### src/rtl/fetch_unit.sv
// Nibble-serial instruction fetch: four 4-bit RAM reads are assembled into
// one 16-bit instruction, held under a valid/ready handshake, with jump redirect.
module fetch_unit #(
  parameter logic [11:0] RESET_PC = 12'h000
) (
  input  logic        clk,
  input  logic        rst_n,
  output logic [11:0] mem_addr,
  output logic        mem_read,
  output logic        mem_write,
  output logic [3:0]  mem_in,
  input  logic [3:0]  mem_out,
  input  logic        jump,
  input  logic [11:0] jump_addr,
  output logic [15:0] instr,
  output logic [11:0] instr_pc,
  output logic        instr_valid,
  input  logic        instr_ready
);

  typedef enum logic [1:0] {FETCH, DRAIN, HOLD} state_t;

  state_t      state;
  state_t      next_state;
  logic [11:0] pc;
  logic [1:0]  cnt;
  logic [15:0] shreg;
  logic        rd_q;

  always_ff @(posedge clk or negedge rst_n) begin
    if (!rst_n) state <= FETCH;
    else        state <= next_state;
  end

  always_comb begin
    next_state = state;
    case (state)
      FETCH:   if (cnt == 2'd3) next_state = DRAIN;
      DRAIN:   next_state = HOLD;
      HOLD:    if (instr_ready) next_state = FETCH;
      default: next_state = FETCH;
    endcase
    if (jump) next_state = FETCH;
  end

  // Gating with rst_n keeps the strobe low while reset is asserted.
  always_comb begin
    mem_read  = rst_n && (state == FETCH);
    mem_addr  = pc;
    mem_write = 1'b0;
    mem_in    = 4'h0;
  end

  // rd_q marks that mem_out carries data for a read issued last cycle; clearing
  // it on jump drops the in-flight nibble.
  always_ff @(posedge clk or negedge rst_n) begin
    if (!rst_n) begin
      pc          <= RESET_PC;
      cnt         <= 2'd0;
      shreg       <= 16'h0;
      rd_q        <= 1'b0;
      instr_pc    <= 12'h0;
      instr_valid <= 1'b0;
    end else if (jump) begin
      pc          <= jump_addr;
      cnt         <= 2'd0;
      shreg       <= 16'h0;
      rd_q        <= 1'b0;
      instr_valid <= 1'b0;
    end else begin
      rd_q <= mem_read;
      if (rd_q) shreg <= {shreg[11:0], mem_out};
      case (state)
        FETCH: begin
          pc  <= pc + 12'd1;
          cnt <= cnt + 2'd1;
          if (cnt == 2'd0) instr_pc <= pc;
        end
        DRAIN: instr_valid <= 1'b1;
        HOLD: begin
          if (instr_ready) begin
            instr_valid <= 1'b0;
            cnt         <= 2'd0;
          end
        end
        default: ;
      endcase
    end
  end

  assign instr = shreg;

endmodule
### config.mk
export PLATFORM = ihp-sg13g2
export DESIGN_NAME = fetch_unit
export DESIGN_NICKNAME = d
export VERILOG_FILES = /design/src/rtl/fetch_unit.sv
export SDC_FILE = /design/constraint.sdc
export NUM_CORES = 1
export LEC_CHECK = 0
export BUFFER_PORTS_ARGS = -buffer_cell sg13g2_buf_2
export CAP_MARGIN = 10
export CORE_ASPECT_RATIO = 0.6
export CORE_MARGIN = 20
export CORE_UTILIZATION = 56
export CTS_CLUSTER_SIZE = 8
export DETAILED_ROUTE_END_ITERATION = 8
export PLACE_DENSITY = 0.87
export SLEW_MARGIN = 15
export SYNTH_ARGS = -nofsm -noshare
export SYNTH_HDL_FRONTEND = slang
export SYNTH_SLANG_ARGS = --single-unit
### constraint.sdc
create_clock -name clk -period 2.66 [get_ports clk]
set_input_delay 0.399 -clock clk [delete_from_list [all_inputs] [get_ports clk]]
set_output_delay 0.399 -clock clk [all_outputs]
set_load 0.05 [all_outputs]
### Word level (Yosys, flattened, before mapping)

Index checks and enable logic that the tools add are counted.

| storage, ports and cells | value |
|---|---|
| register bits | 46 |
| logic and storage cells | 40 |
| output and inout port bits | 47 |
| bits of input ports | 20 |

| operators by class | value |
|---|---|
| mux-type cells | 14 |
| bitwise operators | 1 |
| reduce and logical (&&, ||, !) cells | 11 |
| add/sub/neg operators | 2 |
| equality and inequality tests | 5 |

Operator list:

| operator | count |
|---|---|
| $mux W16 | 2 |
| $mux W12 | 2 |
| $add A12 B1 Y12 const B | 1 |
| $mux W2 | 4 |
| $ne A3 B3 Y1 const B | 2 |
| $pmux W2 S3 | 1 |
| $reduce_and A2 Y1 | 3 |
| $reduce_bool A3 Y1 | 2 |
| $eq A2 B2 Y1 const B | 2 |
| $logic_not A2 Y1 | 2 |
| $pmux W2 S2 | 1 |
| $reduce_bool A2 Y1 | 2 |
| $mux W1 | 3 |
| $reduce_and A3 Y1 | 1 |
| $add A2 B1 Y2 const B | 1 |
| $eq A2 B1 Y1 const B | 1 |
| $pmux W1 S2 | 1 |
| $logic_and A1 B1 Y1 | 1 |
| $not A1 Y1 | 1 |

### Depth between registers and ports, before layout

Gate-level depths: netlist of the first run.

| depth | value |
|---|---|
| word-level depth | 4 |
| mapped depth | 7 |
| depth with buffers taken out | 4 |

### Least setup slack after synthesis of the first run

OpenSTA, ideal clock, no wires.

| timing path | value |
|---|---|
| path kind | reg2reg |
| start | reg pc[1] (netlist: mem_addr[1]) |
| end | reg pc[11] (netlist: mem_addr[11]) |
| period minus slack after synthesis | 1,098 ps |
| library setup time | 119 ps |
| required time | 2,541 ps |
| slack | 1,562 ps |
| buffers on the path | 0 |
| arrival | 979 ps |
| stages on the path, launching flop included | 5 |
| cell sequence | dfrbpq_1 > and3_1 > nand4_1 > or4_1 > nand3_1 |

| on the way | value |
|---|---|
| longest elaborated chain between the ends | 3 |

RTL lines:

| item | RTL line | source |
|---|---|---|
| start: declaration | 25 | `logic [11:0] pc;` |
| start signal: assignment | 65 | `pc <= jump_addr;` |
| start signal: assignment | 75 | `pc <= pc + 12'd1;` |
| $add A12 B1 Y12 | 75 |  |
| $mux W12 | 73 | `case (state)` |
| $mux W12 | 64 | `end else if (jump) begin` |

No other way between the ends. The select of a mux whose other input is x is not followed.
A chain may end at the register's enable or synchronous reset.

### Worst setup path in the final report of the first run

| timing path | value |
|---|---|
| start | reg state[0] |
| end | out mem_read |

| on the way | value |
|---|---|
| longest elaborated chain between the ends | 2 |

RTL lines:

| item | RTL line | source |
|---|---|---|
| start: declaration | 23 | `state_t state;` |
| start signal: assignment | 32 | `else state <= next_state;` |
| $logic_not A2 Y1 | 48 | `mem_read = rst_n && (state == FETCH);` |
| $logic_and A1 B1 Y1 | 48 |  |
| end: declaration | 9 | `output logic mem_read,` |

No other way between the ends.

==> results of run 1 <==
-- final cells by class --
cell class                 count  share of cell area
sequential                    46              0.4940
multi-input combinational    139              0.3130
timing repair buffer          80              0.1516
clock buffer                   9             0.02864
tie                            5            0.007955
clock inverter                 2            0.002387
inverter                       2            0.002387
-- synth_stat cells (all sizes together) --
cell / number / area share
a21o: 1 / 0.0033
a21oi: 17 / 0.040
a221oi: 1 / 0.0038
and2: 1 / 0.0023
and3: 1 / 0.0033
buf: 16 / 0.044
dfrbpq: 46 / 0.58
inv: 2 / 0.0028
mux2: 13 / 0.062
nand2: 33 / 0.062
nand2b: 20 / 0.047
nand3: 6 / 0.014
nand4: 3 / 0.0084
nor2: 3 / 0.0066
nor2b: 6 / 0.014
nor3: 1 / 0.0023
nor4: 3 / 0.011
o21ai: 15 / 0.035
or2: 2 / 0.0047
or3: 1 / 0.0038
or4: 2 / 0.0075
tielo: 1 / 0.0019
xnor2: 5 / 0.019
xor2: 5 / 0.019
-- registers in the layout, summed over array words and instances, names as in the netlist --
name         flops
mem_addr        12
instr           16
state            2
instr_pc        12
cnt              2
instr_valid      1
rd_q             1
-- cells by family after synthesis --
logic type             synth area share
multiplexers                    0.06238
other                          0.001876
flip-flops                       0.5826
AND/OR/NAND/NOR                  0.1871
AO/OA/AOI/OAI                   0.08208
XOR/XNOR                        0.03752
buffers and inverters           0.04644
-- routing by layer --
metal | share of wire | global-route usage | up-vias
Metal2 | 0.53 | 0.1621 | 706
Metal4 | 0.0050 | 0 | 0
Metal1 | - | - | 869
Metal5 | 0 | 0 | -
Metal3 | 0.46 | 0.1093 | 8
-- path summary, 6_finish.rpt --
check | from | cells past startpoint | to
max | state[0] | 3 | mem_read
min | instr_pc[6] | 2 | instr_pc[6]
max reg2reg | state[0] | 4 | instr_pc[4]
min reg2reg | instr_pc[6] | 2 | instr_pc[6]
max in group asynchronous | rst_n | 5 | instr_pc[4]
min in group asynchronous | rst_n | 1 | instr[1]
-- worst reg2reg max path, stage by stage (launching register included) --
cell	delay, ps
dfrbpq_1	240
or2_1	210
or4_1	320
buf_1	210
mux2_2	180
-- where the power goes --
part,internal [mW],switching (mW),total (mW)
clock network,0.126,0.141,0.267
registers,1.04,0.0448,1.08
logic,0.115,0.213,0.328
total,1.28,0.399,1.68
-- stage by stage --
step,hold WS [ps],power (mW)
2_1_floorplan,285.1,1.324
3_3_place_gp,278.5,1.419
3_5_place_dp,277.6,1.427
4_1_cts,290.4,1.688
5_1_grt,314.0,1.734
6_report,291.5,1.678
==> metrics.txt, run 1 <==
largest net degree at the start of global routing=9; Worst Tran Pin Value=239.3 ps; Mapped Area=3868 sq um; Post-CTS Setup Repair Bufs=0; post-synth cell types=29; CP Class=register to output pin; RSZ-0062 raised after global routing=false; slowest stage cell, crit path=dfrbpq_1; Hold Crit Class=register to register; syn avg cell area=18.96 sq um; Setup WS pre-CTS=1170 ps; Via-to-Cell Ratio=5.594; VDD IR-drop max=4.309 mV; max-fanout violation count=0; Crit path buffers/inverters=1; initial DRC count=71; CTS H-tree lvls=3; Critical Path AT=910 ps; Sink Count=46; core area=6474 sq um; Static Leak=143.6 nW; MaxCap Viol Count=0; minimum clock period=1313 ps; Die Area=15370 sq um; Initial Util=0.5975; Setup TNS Final=0 ps; # nets final=303; r2r setup slk=1400 ps; area delta synth->final=17.92%; antenna-violating nets left=0; diodes inserted=0; routability cong.=0.5201; IO buf count=61; clock slew at reported path FFs=40 ps; wire length per cell=24.76 microns; FMAX=0.7615 GHz; ratio of cells with drive above 1 in the final layout=0.2686; fin. max-slew vios=0; Post-CTS Hold Buffers=0; commonest non-fill, non-tap cell in the layout=buf_2; share of the yosys chip area belonging to registers=0.5826; Layout fillers=316; Post-DP HPWL=5745 microns; Clock Skew=2.056 ps; Placed Instances=272; post-layout util=0.7046; tap cells=0; Crit path largest cell delay=240 ps; Horiz. Die Dim=147.3 microns; Synth Instances=204; Root Driver=buf_4; PostCTS Resize Cnt=0; yosys warns=1; Total Wirelength=7006 microns; initial antenna violation count=0; CTS tree=built; Placed Area=4420 sq um; status=completed; Pwr Density=367.8 nW/um^2; Die Ht=104.4 microns; row cnt=16; drc violations=0; clk buf depth=2; normalized max-slew margin=0.9046; Metal3 wire length=3250 microns; critical path fanouts, max=7; most frequent cells in the layout=buf_2, dfrbpq_1, nand2_1; register bit total from synthesis=46; io pins=67; vias in the first global route=1725; total area of sequential cells=2253 sq um; Final Setup Violations=0; via count=1583; first-pass GRT wire length=11170 microns; Final Non-Filler Cells=283; gr ovfl total=0; Final Cycle Share=0.4937; Final Hold Viols=0; First-pass DRT Iterations=4; crit path capture type=output pin; final instance area=4561 sq um; Total GRT Usage=0.06612; Skew-Pair Late Insertion Delay=220 ps; cell family with most CP delay=simple AND/OR/NAND/NOR gates; CP cell instances=nor2_2, and2_1, buf_2; WL Metal2=3720 microns; Metal4 wire len=35 microns; Final WS setup=1347 ps; critical path startpoint category=register; total CTS buffers=9; Crit path required time=2260 ps; area of the multi-input gates=1428 sq um
Note: power is estimated with default switching activity, not from simulation.
==> run 2, diff against run 1 <==
- ABC_AREA: default -> 1
- CORE_UTILIZATION: 56 -> 52
- PLACE_DENSITY: 0.87 -> 0.82
- clock period: 2.66 -> 1.35 ns (I/O delays scaled with it)
==> run 2 against run 1 <==
Effect of this change: combinational power rose to 3.3 times the previous value; final cell count increased by 11%; via count increased by 7.8%; clock skew up 2.8 ps; critical path depth rose by 5; worst hold slack worse by 150 ps; final area is essentially flat.
==> metrics.txt, run 2 <==
Die Ht=105.6 microns; critical path fanouts, max=4; ratio of cells with drive above 1 in the final layout=0.2476; Via-to-Cell Ratio=5.419; synth cell count leaders=dfrbpq_1, nand2_1, inv_1; Register-to-Register Path Depth=8; Initial Util=0.5655; most numerous cell in the Yosys netlist=dfrbpq_1; antenna-violating nets left=0; First-pass DRT Iterations=4; Crit path buffers/inverters=2; MaxCap Viol Count=0; r2r setup slk=100 ps; commonest non-fill, non-tap cell in the layout=buf_2; Final Hold Viols=0; cell family with most CP delay=simple AND/OR/NAND/NOR gates; post-synthesis xor/xnor area fraction=0.01948; Final Non-Filler Cells=315; largest net degree at the start of global routing=9; # nets final=335; total area of sequential cells=2257 sq um; Placed Instances=301; Worst Tran Pin Value=397.3 ps; Total Wirelength=7384 microns; status=completed; top cells by area, synth=dfrbpq_1, nand2_1, o21ai_1; Layout fillers=341; gr ovfl total=0; Crit. path cell count=8; core area=6590 sq um; Static Leak=149.8 nW; initial DRC count=93; first-pass GRT wire length=11650 microns; post-synth cell types=22; area share of the largest cell type after synthesis=0.6047; Mapped Area=3727 sq um; Synth Instances=225; area delta synth->final=22.30%; initial antenna violation count=0; post-route total power=3.962 mW; share of the yosys chip area belonging to registers=0.6047; slowest stage cell, crit path=dfrbpq_1; crit path to=mem_addr[11]; CTS tree=built; minimum clock period=1247 ps; IO buf count=61; simple-gate share of the synthesized area=0.1646; Die Area=15760 sq um; yosys warns=1; number of flip-flops in the largest register=16; Setup WS pre-CTS=113.3 ps; CP cell instances=inv_1, nor3_2, nand4_1, nor3_2, buf_1, nand4_1, nand3_1, nand2_1; reg2reg end=mem_addr[11]; via count=1707; WHS=146.1 ps; register bit total from synthesis=46; Crit. Startpoint=mem_addr[3]; Final Setup Violations=0; Clock Skew=4.881 ps; max-fanout violation count=0; CTS H-tree lvls=3; FMAX=0.8020 GHz; normalized max-slew margin=0.8416; tap cells=0; wire length per cell=23.44 microns; diodes inserted=0; most frequent cells in the layout=buf_2, nand2_1, dfrbpq_1; largest family of logic cells by synthesized area=simple AND/OR/NAND/NOR gates; Pwr Density=869.4 nW/um^2; VDD IR-drop max=6.918 mV; clock slew at reported path FFs=50 ps; Total GRT Usage=0.06693; CP Class=register to register; area of the multi-input gates=1181 sq um; post-layout util=0.6916; Critical Path AT=1370 ps; Skew-Pair Late Insertion Delay=230 ps; drc violations=0; Crit path largest cell delay=210 ps; total CTS buffers=9; Compound-Gate Fraction of Synth Area=0.1182; crit path capture type=register; Hold Crit Class=input port to register; syn avg cell area=16.56 sq um; Synth area leader=dfrbpq_1; ys flop type=dfrbpq_1; fin. max-slew vios=0; Final WS setup=103.0 ps; r2r startpoint=mem_addr[3]; critical path startpoint category=register; Crit path required time=1470 ps; Root Driver=buf_4; io pins=67; Final Cycle Share=0.9237; clk buf depth=2; vias in the first global route=1818; Post-DP HPWL=6069 microns; routability cong.=0.5276; post-synthesis mux area share=0.01461; Sink Count=46; row cnt=16; Horiz. Die Dim=149.3 microns
[run 2: cell count changes after synthesis, moves of 5 or more]
cell      previous run  this run
mux2_1              10         3
a21oi_1             17         6
a22oi_1              0         8
nor2b_1              6         0
nand2b_1            20         2
o21ai_1             15        33
xor2_1               5         0
nand2_1             33        45
nor2_1               2         7
inv_1                2        35
nand3_1              6        11
[run 2: how the worst min path moves through the flow]
stage / startpoint / to / slack (ps) / depth (start not counted)
2_1_floorplan: cnt[0] / state[0] / 280 / 2
3_3_place_gp: instr[12] / instr[12] / 280 / 2
3_5_place_dp: instr_pc[2] / instr_pc[2] / 280 / 2
4_1_cts: mem_out[1] / instr[1] / 140 / 3
5_1_grt: mem_out[1] / instr[1] / 130 / 3
6_report: mem_out[1] / instr[1] / 150 / 3
[run 2: repair_timing]
action,4_1_cts,5_1_grt
gates resized for setup,0,2
hold buffers,0,0
endpoints found under the setup margin,0,3
setup buffers,0,3
[run 2: logic make-up (layout without fill, tap and decap cells)]
family,count (synthesis),in the layout
AND/OR/NAND/NOR,75,75
multiplexers,3,3
AO/OA/AOI/OAI,47,47
XOR/XNOR,5,5
buffers and inverters,48,134
other,1,5
flip-flops,46,46
[run 2: area by class of cell]
| type | instances | share of cell area |
|---|---|---|
| tie | 5 | 0.007962 |
| timing repair buffer | 87 | 0.1632 |
| clock inverter | 2 | 0.002389 |
| multi-input combinational | 130 | 0.2592 |
| clock buffer | 9 | 0.02866 |
| inverter | 36 | 0.04339 |
| sequential | 46 | 0.4952 |
[run 2: where the power goes]
part           total [mW]  switching [mW]  internal (mW)
registers            2.36           0.132           2.23
logic                1.07           0.753          0.314
clock network       0.533           0.284          0.249
[run 2: worst register-to-register path: cells and delay by family, from the launching register on]
family        cells  stage delay [ps]
simple gates      6              710
flops             1              210
buf+inv           2              200
[run 2: stage by stage]
| stage | area (sq um) | setup TNS, ps |
|---|---|---|
| after detailed placement | 4391 | 0 |
| final | 4558 | 0 |
| after global placement | 4391 | 0 |
| after global routing | 4558 | -2.283 |
| after floorplan | 3756 | 0 |
| after CTS | 4532 | 0 |
[run 2: layer usage]
layer | global-route usage | up-vias | routed length [microns]
Metal5 | 0 | - | 0
Metal4 | 0 | 0 | 111
Metal3 | 0.1146 | 21 | 3515
Metal2 | 0.1585 | 751 | 3757
Metal1 | - | 935 | -
==> run 3, diff against run 2 <==
- clock period: 1.35 -> 1.15 ns (I/O delays scaled with it)
==> run 3 against run 2 <==
Effect of this change: the run now ends with setup timing unresolved; flip-flop and latch count unchanged; first-iteration DRC count decreased by 9.7%; clock skew increased by 1.9 ps; register-to-register slack got worse by 200 ps; worst hold slack got worse by 28 ps; power increased by 21%; highest routed layer unchanged.
==> metrics.txt, run 3 (same netlist as run 2, synthesis figures left out) <==
status=finished with violations; failing checks=setup timing; Critical Path AT=1350 ps; Final Hold Viols=0; clk buf depth=2; initial DRC count=84; CP Class=register to register; vias in the first global route=1870; Crit path largest cell delay=220 ps; RSZ-0062 raised after global routing=true; total CTS buffers=9; Final Cycle Share=1.081; CTS H-tree lvls=3; clock slew at reported path FFs=40 ps; normalized max-slew margin=0.9093; row cnt=16; io pins=67; Crit. path cell count=8; Via-to-Cell Ratio=5.425; diodes inserted=0; Register-to-Register Path Depth=8; drc violations=0; minimum clock period=1244 ps; CP cell instances=nand2_2, nor3_2, nand4_1, nor3_2, nand3_1, nand2_1, nand3_1, nand2_1; largest net degree at the start of global routing=9; tap cells=0; WL Metal2=3925 microns; Metal3 wire length=3919 microns; IO buf count=61; Crit path required time=1260 ps; max-fanout violation count=0; Total GRT Usage=0.06810; antenna-violating nets left=0; routability cong.=0.5220; Placed Area=4433 sq um; gr ovfl total=0; Final WS setup=-93.51 ps; ratio of cells with drive above 1 in the final layout=0.2620; Die Ht=105.6 microns; VDD IR-drop max=12.90 mV; Clock Skew=6.738 ps; number of flip-flops in the largest register=16; cell family with most CP delay=simple AND/OR/NAND/NOR gates; Post-DP HPWL=6203 microns; first-pass GRT wire length=11790 microns; most frequent cells in the layout=buf_2, nand2_1, dfrbpq_1; FMAX=0.8042 GHz; final instance area=4708 sq um; Horiz. Die Dim=149.3 microns; Top Layer Used=Metal4; crit path to=mem_addr[11]; Crit path buffers/inverters=0; Worst Tran Pin Value=227.5 ps; CTS tree=built; crit path capture type=register; commonest non-fill, non-tap cell in the layout=buf_2; Setup TNS Final=-149.9 ps; area delta synth->final=26.34%; Metal4 wire len=55 microns; # nets final=347; Skew-Pair Late Insertion Delay=230 ps; Post-CTS Hold Buffers=0; r2r startpoint=mem_addr[0]; Root Driver=buf_4; Sink Count=46; fin. max-slew vios=0; Initial Util=0.5655; Static Leak=139.9 nW; critical path fanouts, max=5; critical path startpoint category=register; First-pass DRT Iterations=4; Die Area=15760 sq um; Hold Crit Class=input port to register; r2r setup slk=-90 ps; MaxCap Viol Count=0; Crit. Startpoint=mem_addr[0]; reg2reg end=mem_addr[11]; Total Wirelength=7900 microns; Placed Instances=304; Final Setup Violations=3; slowest stage cell, crit path=nand4_1; post-layout util=0.7145; post-route total power=4.801 mW; Final Non-Filler Cells=332; core area=6590 sq um; initial antenna violation count=0; wire length per cell=23.80 microns; Pwr Density=1020 nW/um^2; via count=1801
-- run 3: cell count changes in the layout (fill, tap and decap cells not counted) --
cell	change
buf_4	+1
nor2_1	-1
inv_1	-1
inv_4	+1
dfrbpq_2	+2
dfrbpq_1	-2
nor2_2	+1
buf_1	+12
buf_2	+4
-- run 3: area by class of cell --
class                   instances  area [sq um]
clock buffers                  14         166.9
clock inverters                 2         10.89
fillers                       337          1882
inverters                      36         203.2
multi-input cells             130          1185
flip-flops and latches         46          2261
tie cells                       5         36.29
repair buffers                 99         845.5
-- run 3: worst min-delay path: stages --
cell and delay [ps]:
buf_2 60, inv_1 30, o21ai_1 50
-- run 3: power breakdown --
group	total [mW]	internal (mW)	switching (mW)
registers	2.77	2.62	0.152
clock network	0.688	0.341	0.347
logic	1.34	0.411	0.927
-- run 3: worst min path at each step --
stage | from | end | slack (ps) | depth (start not counted)
2_1_floorplan | rst_n | cnt[0] | 270 | 0
3_3_place_gp | instr[13] | instr[13] | 280 | 2
3_5_place_dp | instr[15] | instr[15] | 280 | 2
4_1_cts | mem_out[0] | instr[0] | 110 | 3
5_1_grt | mem_out[0] | instr[0] | 110 | 3
6_report | mem_out[0] | instr[0] | 120 | 3
-- run 3: stage by stage --
stage               hold slack [ps]  setup WS (ps)
detailed placement            280.1          33.82
floorplan                     269.2         -77.54
finish                        118.6         -93.51
CTS                           108.0          2.897
global placement              276.2          110.9
global route                  108.6         -160.0
-- run 3: what timing repair did --
action                                  in CTS  in global routing
resized for setup                            0                  4
endpoints found under the setup margin       0                 10
setup buffers                                0                 12
-- run 3: metal layers --
metal,vias up,global-route usage
Metal4,0,0
Metal5,-,0
Metal2,824,0.1522
Metal3,18,0.1234
Metal1,959,-
